==> src/rtl/fifo_pkg.sv <==
// Shared register map, STATUS/CTRL bit positions and CTRL layout for the stream bridge.
// Latency: none (constants and pure functions only).
// Backpressure: not applicable.
package fifo_pkg;

    localparam logic [1:0] REG_DATA   = 2'd0;
    localparam logic [1:0] REG_STATUS = 2'd1;
    localparam logic [1:0] REG_CTRL   = 2'd2;
    localparam logic [1:0] REG_LEVEL  = 2'd3;

    localparam int ST_RX_EMPTY    = 0;
    localparam int ST_RX_FULL     = 1;
    localparam int ST_TX_EMPTY    = 2;
    localparam int ST_TX_FULL     = 3;
    localparam int ST_RX_UNDERRUN = 4;
    localparam int ST_TX_OVERFLOW = 5;

    localparam int CT_RX_IRQ_EN  = 0;
    localparam int CT_TX_IRQ_EN  = 1;
    localparam int CT_RX_FLUSH   = 2;
    localparam int CT_TX_FLUSH   = 3;
    localparam int CT_THRESH_LSB = 8;

    typedef struct packed {
        logic [7:0] rx_thresh;
        logic       tx_irq_en;
        logic       rx_irq_en;
    } ctrl_t;

    // A zero threshold would fire permanently on an empty FIFO, so it acts as 1.
    function automatic logic [7:0] eff_thresh(input logic [7:0] t);
        return (t == 8'd0) ? 8'd1 : t;
    endfunction

endpackage

==> src/rtl/sync_fifo.sv <==
// Generic single-clock FIFO with fall-through head, occupancy count and synchronous flush.
// Latency: push visible at head one cycle after the push edge; count updates at the same edge.
// Backpressure: push ignored when full, pop ignored when empty; flush overrides both.
module sync_fifo #(
    parameter int WIDTH = 8,
    parameter int DEPTH = 16
) (
    input  logic                     clk_i,
    input  logic                     rstn_i,
    input  logic                     push,
    input  logic [WIDTH-1:0]         push_dat,
    input  logic                     pop,
    input  logic                     flush,
    output logic [WIDTH-1:0]         head_dat,
    output logic [$clog2(DEPTH):0]   count,
    output logic                     full,
    output logic                     empty
);

    localparam int AW = $clog2(DEPTH);
    localparam int CW = AW + 1;

    logic [WIDTH-1:0] mem [DEPTH];
    logic [AW-1:0]    wr_ptr;
    logic [AW-1:0]    rd_ptr;
    logic             do_push;
    logic             do_pop;

    assign full     = (count == CW'(DEPTH));
    assign empty    = (count == '0);
    assign do_push  = push & ~full;
    assign do_pop   = pop & ~empty;
    // Storage is never reset, so the head is masked to keep it defined while empty.
    assign head_dat = empty ? '0 : mem[rd_ptr];

    always_ff @(posedge clk_i or negedge rstn_i) begin
        if (!rstn_i) begin
            wr_ptr <= '0;
            rd_ptr <= '0;
            count  <= '0;
        end else if (flush) begin
            wr_ptr <= '0;
            rd_ptr <= '0;
            count  <= '0;
        end else begin
            if (do_push) wr_ptr <= wr_ptr + AW'(1);
            if (do_pop)  rd_ptr <= rd_ptr + AW'(1);
            case ({do_push, do_pop})
                2'b10:   count <= count + CW'(1);
                2'b01:   count <= count - CW'(1);
                default: count <= count;
            endcase
        end
    end

    always_ff @(posedge clk_i) begin
        if (do_push && !flush) mem[wr_ptr] <= push_dat;
    end

endmodule

==> src/rtl/fifo_mmio_bridge.sv <==
// MMIO bridge: CPU DATA/STATUS/CTRL/LEVEL registers over a TX FIFO to in_* and an RX FIFO from out_*.
// Latency: bus read data combinational; pushes, pops and register writes land at the next edge; IRQs one cycle later.
// Backpressure: out_ready_o drops when RX is full; in_valid_o low when TX empty; CPU overflow/underrun are dropped and flagged.
module fifo_mmio_bridge
    import fifo_pkg::*;
#(
    parameter int DATA_W   = 8,
    parameter int TX_DEPTH = 16,
    parameter int RX_DEPTH = 16
) (
    input  logic              clk_i,
    input  logic              rstn_i,
    input  logic              sel_i,
    input  logic              read_i,
    input  logic              write_i,
    input  logic [1:0]        addr_i,
    input  logic [31:0]       data_i,
    output logic [31:0]       data_o,
    output logic              rx_irq_o,
    output logic              tx_irq_o,
    output logic [DATA_W-1:0] in_data_o,
    output logic              in_valid_o,
    input  logic              in_ready_i,
    input  logic [DATA_W-1:0] out_data_i,
    input  logic              out_valid_i,
    output logic              out_ready_o
);

    localparam int TXCW = $clog2(TX_DEPTH) + 1;
    localparam int RXCW = $clog2(RX_DEPTH) + 1;

    ctrl_t             ctrl;
    logic              rx_underrun;
    logic              tx_overflow;

    logic [TXCW-1:0]   tx_count;
    logic [RXCW-1:0]   rx_count;
    logic              tx_full, tx_empty, rx_full, rx_empty;
    logic [DATA_W-1:0] rx_head;
    logic [15:0]       tx_level, rx_level;

    logic              data_rd, data_wr, status_wr, ctrl_wr;
    logic              rx_flush, tx_flush;
    logic [31:0]       status_word, ctrl_word;
    logic              unused_data;

    assign data_rd   = sel_i & read_i  & (addr_i == REG_DATA);
    assign data_wr   = sel_i & write_i & (addr_i == REG_DATA);
    assign status_wr = sel_i & write_i & (addr_i == REG_STATUS);
    assign ctrl_wr   = sel_i & write_i & (addr_i == REG_CTRL);
    assign rx_flush  = ctrl_wr & data_i[CT_RX_FLUSH];
    assign tx_flush  = ctrl_wr & data_i[CT_TX_FLUSH];
    assign unused_data = ^data_i;

    sync_fifo #(.WIDTH(DATA_W), .DEPTH(TX_DEPTH)) u_tx_fifo (
        .clk_i    (clk_i),
        .rstn_i   (rstn_i),
        .push     (data_wr),
        .push_dat (data_i[DATA_W-1:0]),
        .pop      (in_ready_i),
        .flush    (tx_flush),
        .head_dat (in_data_o),
        .count    (tx_count),
        .full     (tx_full),
        .empty    (tx_empty)
    );

    sync_fifo #(.WIDTH(DATA_W), .DEPTH(RX_DEPTH)) u_rx_fifo (
        .clk_i    (clk_i),
        .rstn_i   (rstn_i),
        .push     (out_valid_i),
        .push_dat (out_data_i),
        .pop      (data_rd),
        .flush    (rx_flush),
        .head_dat (rx_head),
        .count    (rx_count),
        .full     (rx_full),
        .empty    (rx_empty)
    );

    assign in_valid_o  = ~tx_empty;
    assign out_ready_o = ~rx_full;
    assign tx_level    = 16'(tx_count);
    assign rx_level    = 16'(rx_count);

    always_comb begin
        status_word                 = '0;
        status_word[ST_RX_EMPTY]    = rx_empty;
        status_word[ST_RX_FULL]     = rx_full;
        status_word[ST_TX_EMPTY]    = tx_empty;
        status_word[ST_TX_FULL]     = tx_full;
        status_word[ST_RX_UNDERRUN] = rx_underrun;
        status_word[ST_TX_OVERFLOW] = tx_overflow;

        ctrl_word                            = '0;
        ctrl_word[CT_RX_IRQ_EN]              = ctrl.rx_irq_en;
        ctrl_word[CT_TX_IRQ_EN]              = ctrl.tx_irq_en;
        ctrl_word[CT_THRESH_LSB +: 8]        = ctrl.rx_thresh;
    end

    // Decoded on addr_i alone so data_o stays defined even when not selected.
    always_comb begin
        data_o = '0;
        case (addr_i)
            REG_DATA:   data_o = 32'(rx_head);
            REG_STATUS: data_o = status_word;
            REG_CTRL:   data_o = ctrl_word;
            REG_LEVEL:  data_o = {tx_level, rx_level};
            default:    data_o = '0;
        endcase
    end

    always_ff @(posedge clk_i or negedge rstn_i) begin
        if (!rstn_i) begin
            ctrl        <= '0;
            rx_underrun <= 1'b0;
            tx_overflow <= 1'b0;
            rx_irq_o    <= 1'b0;
            tx_irq_o    <= 1'b0;
        end else begin
            if (ctrl_wr) begin
                ctrl.rx_irq_en <= data_i[CT_RX_IRQ_EN];
                ctrl.tx_irq_en <= data_i[CT_TX_IRQ_EN];
                ctrl.rx_thresh <= data_i[CT_THRESH_LSB +: 8];
            end

            if (data_rd && rx_empty)
                rx_underrun <= 1'b1;
            else if (status_wr && data_i[ST_RX_UNDERRUN])
                rx_underrun <= 1'b0;

            if (data_wr && tx_full)
                tx_overflow <= 1'b1;
            else if (status_wr && data_i[ST_TX_OVERFLOW])
                tx_overflow <= 1'b0;

            rx_irq_o <= ctrl.rx_irq_en & (rx_level >= 16'(eff_thresh(ctrl.rx_thresh)));
            tx_irq_o <= ctrl.tx_irq_en & tx_empty;
        end
    end

endmodule

==> config.mk <==
export PLATFORM = asap7
export DESIGN_NAME = fifo_mmio_bridge
export DESIGN_NICKNAME = d
export VERILOG_FILES = /design/src/rtl/fifo_pkg.sv /design/src/rtl/sync_fifo.sv /design/src/rtl/fifo_mmio_bridge.sv
export SDC_FILE = /design/constraint.sdc
export NUM_CORES = 1
export LEC_CHECK = 0
export ABC_AREA = 1
export BUFFER_PORTS_ARGS = -buffer_cell BUFx2_ASAP7_75t_R
export CAP_MARGIN = 10
export CORE_MARGIN = 1
export CORE_UTILIZATION = 57
export CORNER = TC
export CTS_CLUSTER_DIAMETER = 50
export DETAILED_ROUTE_END_ITERATION = 6
export PLACE_DENSITY = 0.77
export SYNTH_ARGS = -nofsm -noshare
export SYNTH_HDL_FRONTEND = slang
export SYNTH_SLANG_ARGS = --single-unit
==> constraint.sdc <==
# times in ps, capacitances in fF
create_clock -name clk_i -period 1040 [get_ports clk_i]
set_clock_uncertainty 5 [all_clocks]
set_input_delay 104 -clock clk_i [delete_from_list [all_inputs] [get_ports clk_i]]
set_output_delay 104 -clock clk_i [all_outputs]
set_load 1 [all_outputs]
==> results of run 1 <==
## critical path, stage by stage (launching register included)
cell and delay [ps]:
DFFASRHQNx1 54, BUFx3 72, NOR2x1 127, AND2x2 53
NOR3x1 18, NOR2x1 21, NOR2x1 19, OAI21x1 13
BUFx2 23
## how the worst min path moves through the flow
stage	startpoint	end	slack, ps	cells after the start
2_1_floorplan	u_rx_fifo.mem[14][1]$_DFFE_PP_	u_rx_fifo.mem[14][1]$_DFFE_PP_	54	3
3_3_place_gp	u_rx_fifo.mem[6][1]$_DFFE_PP_	u_rx_fifo.mem[6][1]$_DFFE_PP_	55	3
3_5_place_dp	u_rx_fifo.mem[14][1]$_DFFE_PP_	u_rx_fifo.mem[14][1]$_DFFE_PP_	56	3
4_1_cts	data_i[8]	ctrl[2]$_DFFE_PN0P_	14	2
5_1_grt	data_i[8]	ctrl[2]$_DFFE_PN0P_	8	2
6_report	data_i[8]	ctrl[2]$_DFFE_PN0P_	19	2
## sequential cells by signal, summed over array words and instances, names as in the netlist
signal and cells:
u_rx_fifo.mem 128, u_tx_fifo.mem 128, ctrl 10, u_rx_fifo.count 5
u_tx_fifo.count 5, u_rx_fifo.rd_ptr 4, u_rx_fifo.wr_ptr 4, u_tx_fifo.rd_ptr 4
u_tx_fifo.wr_ptr 4, rx_irq_o 1, rx_underrun 1, tx_irq_o 1
tx_overflow 1
## logic make-up after synthesis
family,count (synthesis),share of synthesized area
AO/OA/AOI/OAI,705,0.310
XOR/XNOR,7,0.00469
adder cells (fa/ha/maj),5,0.00396
buffers and inverters,334,0.0902
flip-flops,296,0.375
other,2,0.000365
AND/OR/NAND/NOR,544,0.215
## report_power, final
| part | total [mW] | leakage [nW] | switching (mW) | internal (mW) |
|---|---|---|---|---|
| clock network | 0.314 | 14.0 | 0.128 | 0.187 |
| registers | 0.680 | 63.9 | 0.102 | 0.578 |
| logic | 0.909 | 114 | 0.538 | 0.371 |
| total | 1.90 | 192 | 0.767 | 1.14 |
## cell usage after synthesis, types with 4 or more instances
cell / count
INVx1: 168
BUFx12f: 4
AO21x1: 253
DFFHQNx1: 256
BUFx6f: 14
FAx1: 4
NAND2x2: 15
OR4x1: 98
OA21x2: 91
NOR2x1: 174
NOR2x2: 5
NAND2x1: 184
AOI21x1: 75
DFFASRHQNx1: 40
OR3x1: 6
NOR3x1: 9
AO21x2: 6
XOR2x2: 6
OR2x2: 8
OAI21x1: 256
BUFx3: 18
BUFx2: 122
AOI211x1: 11
AOI22x1: 8
AND2x2: 21
AND3x1: 15
NAND3x1: 4
## per-layer routing
layer  GRT usage  up-vias  share of wire
M6             0        0        0.00020
M5        0.0221        2          0.023
M1             -     6282              -
M4        0.0232      145          0.097
M3         0.263     1004           0.52
M2         0.269     9233           0.36
M7             0        -              0
## per-stage QoR
| step | setup WS (ps) | cells | area [um2] |
|---|---|---|---|
| 3_5_place_dp | 455 | 2007 | 238 |
| 5_1_grt | 376 | 2074 | 248 |
| 6_report | 403 | 2074 | 248 |
| 4_1_cts | 403 | 2074 | 248 |
| 3_3_place_gp | 460 | 2007 | 238 |
| 2_1_floorplan | 630 | 1942 | 242 |
## area by class of cell
cell class	count	area, um2
Fill cell	2103	166
Multi-Input combinational cell	1261	128
Sequential cell	296	89.8
Clock buffer	65	10.2
Inverter	173	7.76
Timing Repair Buffer	76	5.70
Tap cell	150	4.37
Tie cell	51	2.23
Clock inverter	2	0.175
==> flow_metrics.env, run 1 <==
export IMPL_outcome="complete, no violations"
export IMPL_wl_um=5040
export IMPL_num_antenna_cells=0
export IMPL_leakagePower_nw=192
export IMPL_viasPerCell=8.04
export IMPL_postSynthAreaPerCell_um2=0.126
export IMPL_cts_hold_buf=0
export IMPL_fin_setup_tns_ps=0
export IMPL_die_h_um=22.5
export IMPL_numPortBuffers=65
export IMPL_synth_seq_cells=296
export IMPL_period_share=0.613
export IMPL_yosysUniqueCellTypes=40
export IMPL_timing_critical_path_from="u_rx_fifo.rd_ptr[0]$_DFFE_PN0P_"
export IMPL_die_x_um=22.5
export IMPL_clk_latency_ps=104
export IMPL_hold_violations=0
export IMPL_rsz0062_at_grt="false"
export IMPL_clock_path_buffers=3
export IMPL_r2r_end="u_tx_fifo.mem[6][4]$_DFFE_PP_"
export IMPL_hp_class="in -> reg"
export IMPL_syn2layout_area_growth_pct=3.68
export IMPL_grt_use_total=0.120
export IMPL_critPathKind="reg -> out"
export IMPL_drive_gt1_frac=0.162
export IMPL_worst_pin_slew_ps=267
export IMPL_synth_top_cell_area_share=0.312
export IMPL_netlist_area_um2=239
export IMPL_finalPower_mw=1.90
export IMPL_die_area_um2=506
export IMPL_cp_max_fo=57
export IMPL_period_needed_ps=637
export IMPL_m3_length_um=2640
export IMPL_core_um2=414
export IMPL_relSlewSlack=0.167
export IMPL_h_tree_depth=2
export IMPL_power_density_mw_per_mm2=7670
export IMPL_cts_tree="built"
export IMPL_r2r_slack_ps=508
export IMPL_grt_pass1_vias=15156
export IMPL_ctsResizeCount=0
export IMPL_post_cts_setup_buffers=0
export IMPL_antenna_left=0
export IMPL_finalHoldWorstSlack_ps=19.0
export IMPL_vias=16666
export IMPL_wl_m2_um=1790
export IMPL_io_pins=93
export IMPL_yosysTopAreaCell="DFFHQNx1"
export IMPL_worstPathRequired_ps=931
export IMPL_initial_utilization=0.578
export IMPL_critPathArrivalTime_ps=528
export IMPL_wl_m4_um=486
export IMPL_clk_pin_slew_ps=15
export IMPL_post_drt_wl_per_cell_um=2.43
export IMPL_max_freq_ghz=1.57
export IMPL_ys_async_sr_fraction=0.135
export IMPL_routabilityCongestion=0.567
export IMPL_rr_worst_depth=7
export IMPL_setup_viol=0
export IMPL_cts_num_sinks=296
export IMPL_maxSlewViolCount=0
export IMPL_grt_overflow=0
export IMPL_dp_hpwl_um=3120
export IMPL_utilization=0.599
export IMPL_cp_start_kind="register"
export IMPL_yosys_warnings=1
export IMPL_nets=1950
export IMPL_max_vdd_ir_drop_v=0.00285
export IMPL_firstDrtPassIters=4
export IMPL_num_rows=75
export IMPL_yosysSeqAreaShare=0.375
export IMPL_cts_root_buf="BUFx4"
export IMPL_critPathCaptureType="output port"
export IMPL_numCtsBuffers=38
export IMPL_synthFlopType="DFFHQNx1"
export IMPL_max_cap_violations=0
export IMPL_endpoint="data_o[2]"
export IMPL_synthCells=1893
export IMPL_grt_pass1_wl_um=7820
export IMPL_rr_startpoint="u_tx_fifo.count[4]$_DFFE_PN0P_"
export IMPL_synthTopCellsByArea="DFFHQNx1 31%, OAI21x1 12%, AO21x1 9.2%, NAND2x1 6.7%, NOR2x1 6.4%"
export IMPL_drt_initial_drc_count=384
export IMPL_grt_max_degree=67
export IMPL_drc_errors=0
export IMPL_layout_common_cells="256 x OAI21x1, 256 x DFFHQNx1, 253 x AO21x1"
(Power assumes the default switching activity.)
==> run 2, diff against run 1 <==
--- a/config.mk
+++ b/config.mk
@@ -9,11 +9,11 @@
 export BUFFER_PORTS_ARGS = -buffer_cell BUFx2_ASAP7_75t_R
 export CAP_MARGIN = 10
 export CORE_MARGIN = 1
-export CORE_UTILIZATION = 57
+export CORE_UTILIZATION = 56
 export CORNER = TC
 export CTS_CLUSTER_DIAMETER = 50
 export DETAILED_ROUTE_END_ITERATION = 6
-export PLACE_DENSITY = 0.77
+export PLACE_DENSITY = 0.79
 export SYNTH_ARGS = -nofsm -noshare
 export SYNTH_HDL_FRONTEND = slang
 export SYNTH_SLANG_ARGS = --single-unit
==> constraint.sdc (replaced) <==
# times in ps, capacitances in fF
create_clock -name clk_i -period 550 [get_ports clk_i]
set_clock_uncertainty 5 [all_clocks]
set_input_delay 55 -clock clk_i [delete_from_list [all_inputs] [get_ports clk_i]]
set_output_delay 55 -clock clk_i [all_outputs]
set_load 1 [all_outputs]
==> flow_metrics.env, run 2 (synthesis results as in run 1) <==
export IMPL_num_rows=76
export IMPL_drive_gt1_frac=0.187
export IMPL_cts_hold_buf=40
export IMPL_max_cap_violations=0
export IMPL_seqPwrFrac=0.357
export IMPL_initial_utilization=0.566
export IMPL_period_share=0.934
export IMPL_outcome="complete, no violations"
export IMPL_worst_pin_slew_ps=241
export IMPL_cts_num_sinks=296
export IMPL_hold_start="write_i"
export IMPL_grt_pass1_vias=15307
export IMPL_die_x_um=22.7
export IMPL_numCtsBuffers=37
export IMPL_setup_viol=0
export IMPL_pwr_share_clk=0.150
export IMPL_numPortBuffers=65
export IMPL_wl_m2_um=1820
export IMPL_grt_use_total=0.119
export IMPL_max_vdd_ir_drop_v=0.00560
export IMPL_cp_max_fo=18
export IMPL_leakagePower_nw=196
export IMPL_max_freq_ghz=1.95
export IMPL_clock_path_buffers=3
export IMPL_placed_cells=2026
export IMPL_antenna_left=0
export IMPL_layout_common_cells="256 x OAI21x1, 256 x DFFHQNx1, 253 x AO21x1"
export IMPL_wl_m4_um=529
export IMPL_hp_class="in -> reg"
export IMPL_cts_tree="built"
export IMPL_relSlewSlack=0.245
export IMPL_r2r_end="u_tx_fifo.mem[7][2]$_DFFE_PP_"
export IMPL_grt_pass1_wl_um=7920
export IMPL_period_needed_ps=514
export IMPL_critPathKind="reg -> out"
export IMPL_grt_max_degree=67
export IMPL_hold_violations=0
export IMPL_drc_errors=0
export IMPL_cts_root_buf="BUFx4"
export IMPL_fillers=2073
export IMPL_num_antenna_cells=0
export IMPL_fin_setup_tns_ps=0
export IMPL_routabilityCongestion=0.574
export IMPL_ctsResizeCount=0
export IMPL_worstPathRequired_ps=490
export IMPL_swShare=0.410
export IMPL_r2r_slack_ps=106
export IMPL_io_pins=93
export IMPL_wl_um=5050
export IMPL_clk_pin_slew_ps=16
export IMPL_viasPerCell=7.84
export IMPL_placed_area_um2=240
export IMPL_core_um2=423
export IMPL_finalNonFillerCells=2134
export IMPL_rsz0062_at_grt="false"
export IMPL_internal_power_mw=2.10
export IMPL_critPathArrivalTime_ps=454
export IMPL_dp_hpwl_um=3270
export IMPL_holdPathEnd="tx_overflow$_DFFE_PN0P_"
export IMPL_die_h_um=22.7
export IMPL_whs_path_depth=4
export IMPL_cp_start_kind="register"
export IMPL_nets=2013
export IMPL_power_density_mw_per_mm2=14100
export IMPL_grt_overflow=0
export IMPL_critPathCaptureType="output port"
export IMPL_power_frac_comb=0.494
export IMPL_firstDrtPassIters=4
export IMPL_die_area_um2=514
export IMPL_p_switching_mw=1.46
export IMPL_m3_length_um=2600
export IMPL_post_cts_setup_buffers=0
export IMPL_fin_area_um2=252
export IMPL_syn2layout_area_growth_pct=5.25
export IMPL_rr_startpoint="u_tx_fifo.wr_ptr[3]$_DFFE_PN0P_"
export IMPL_maxSlewViolCount=0
export IMPL_drt_initial_drc_count=380
export IMPL_clk_latency_ps=101
export IMPL_top_regs="u_rx_fifo.mem x128, u_tx_fifo.mem x128, ctrl x10"
export IMPL_post_drt_wl_per_cell_um=2.37
export IMPL_rr_worst_depth=7
export IMPL_vias=16720
export IMPL_h_tree_depth=2
run 2: final cells by class:
type	count	area (um2)	area share
multi-input cells	1261	128	0.508
flip-flops and latches	296	89.8	0.356
repair buffers	140	10.8	0.0428
clock buffers	58	8.79	0.0349
inverters	173	7.76	0.0308
well taps	152	4.43	0.0176
tie cells	51	2.23	0.00885
clock inverters	3	0.262	0.00104
run 2: power groups by stage:
stage	combinational [mW]	clock [mW]	sequential, mW
6_report	1.75	0.532	1.27
4_1_cts	1.75	0.533	1.27
3_3_place_gp	1.72	0	1.28
5_1_grt	1.83	0.555	1.28
3_5_place_dp	1.74	0	1.29
2_1_floorplan	1.56	0	1.26
run 2: metal layers:
metal,up-vias,GRT usage,share of wire
M1,6403,-,-
M2,9160,0.281,0.36
M3,1043,0.251,0.51
M4,114,0.0203,0.10
M5,0,0.0217,0.021
M6,0,0,0
M7,-,0,0
run 2: through the flow:
step / total power [mW] / worst slack, ps / utilization / hold slack [ps]
2_1_floorplan: 2.82 / 174 / - / 28.8
3_3_place_gp: 3.00 / 120 / 0.566 / 55.4
3_5_place_dp: 3.02 / 117 / 0.566 / 55.6
4_1_cts: 3.55 / 35.3 / 0.594 / 0.311
5_1_grt: 3.67 / 15.2 / 0.595 / 0.363
6_report: 3.55 / 36.4 / 0.595 / 7.13
run 2: how the worst max path moves through the flow:
stage                                          startpoint                              to  slack [ps]  cells past startpoint
after floorplan            u_rx_fifo.count[1]$_DFFE_PN0P_  u_rx_fifo.count[3]$_DFFE_PN0P_         174                      9
after global placement    u_tx_fifo.wr_ptr[3]$_DFFE_PN0P_   u_tx_fifo.mem[7][7]$_DFFE_PP_         120                      7
after detailed placement  u_tx_fifo.wr_ptr[3]$_DFFE_PN0P_   u_tx_fifo.mem[7][6]$_DFFE_PP_         117                      7
after CTS                 u_rx_fifo.rd_ptr[0]$_DFFE_PN0P_                       data_o[0]          35                     10
after global routing      u_rx_fifo.rd_ptr[0]$_DFFE_PN0P_                       data_o[0]          15                     10
final                     u_rx_fifo.rd_ptr[0]$_DFFE_PN0P_                       data_o[0]          36                     10
run 2: worst max-delay path, cell delays in order (launching register included):
cell and delay (ps):
DFFASRHQNx1 70, BUFx3 45, INVx2 18, NOR2x1 44, INVx1 58, OAI21x1 24, OAI21x1 15, NOR2x1 20
NOR2x1 16, OAI21x1 14, BUFx2 23
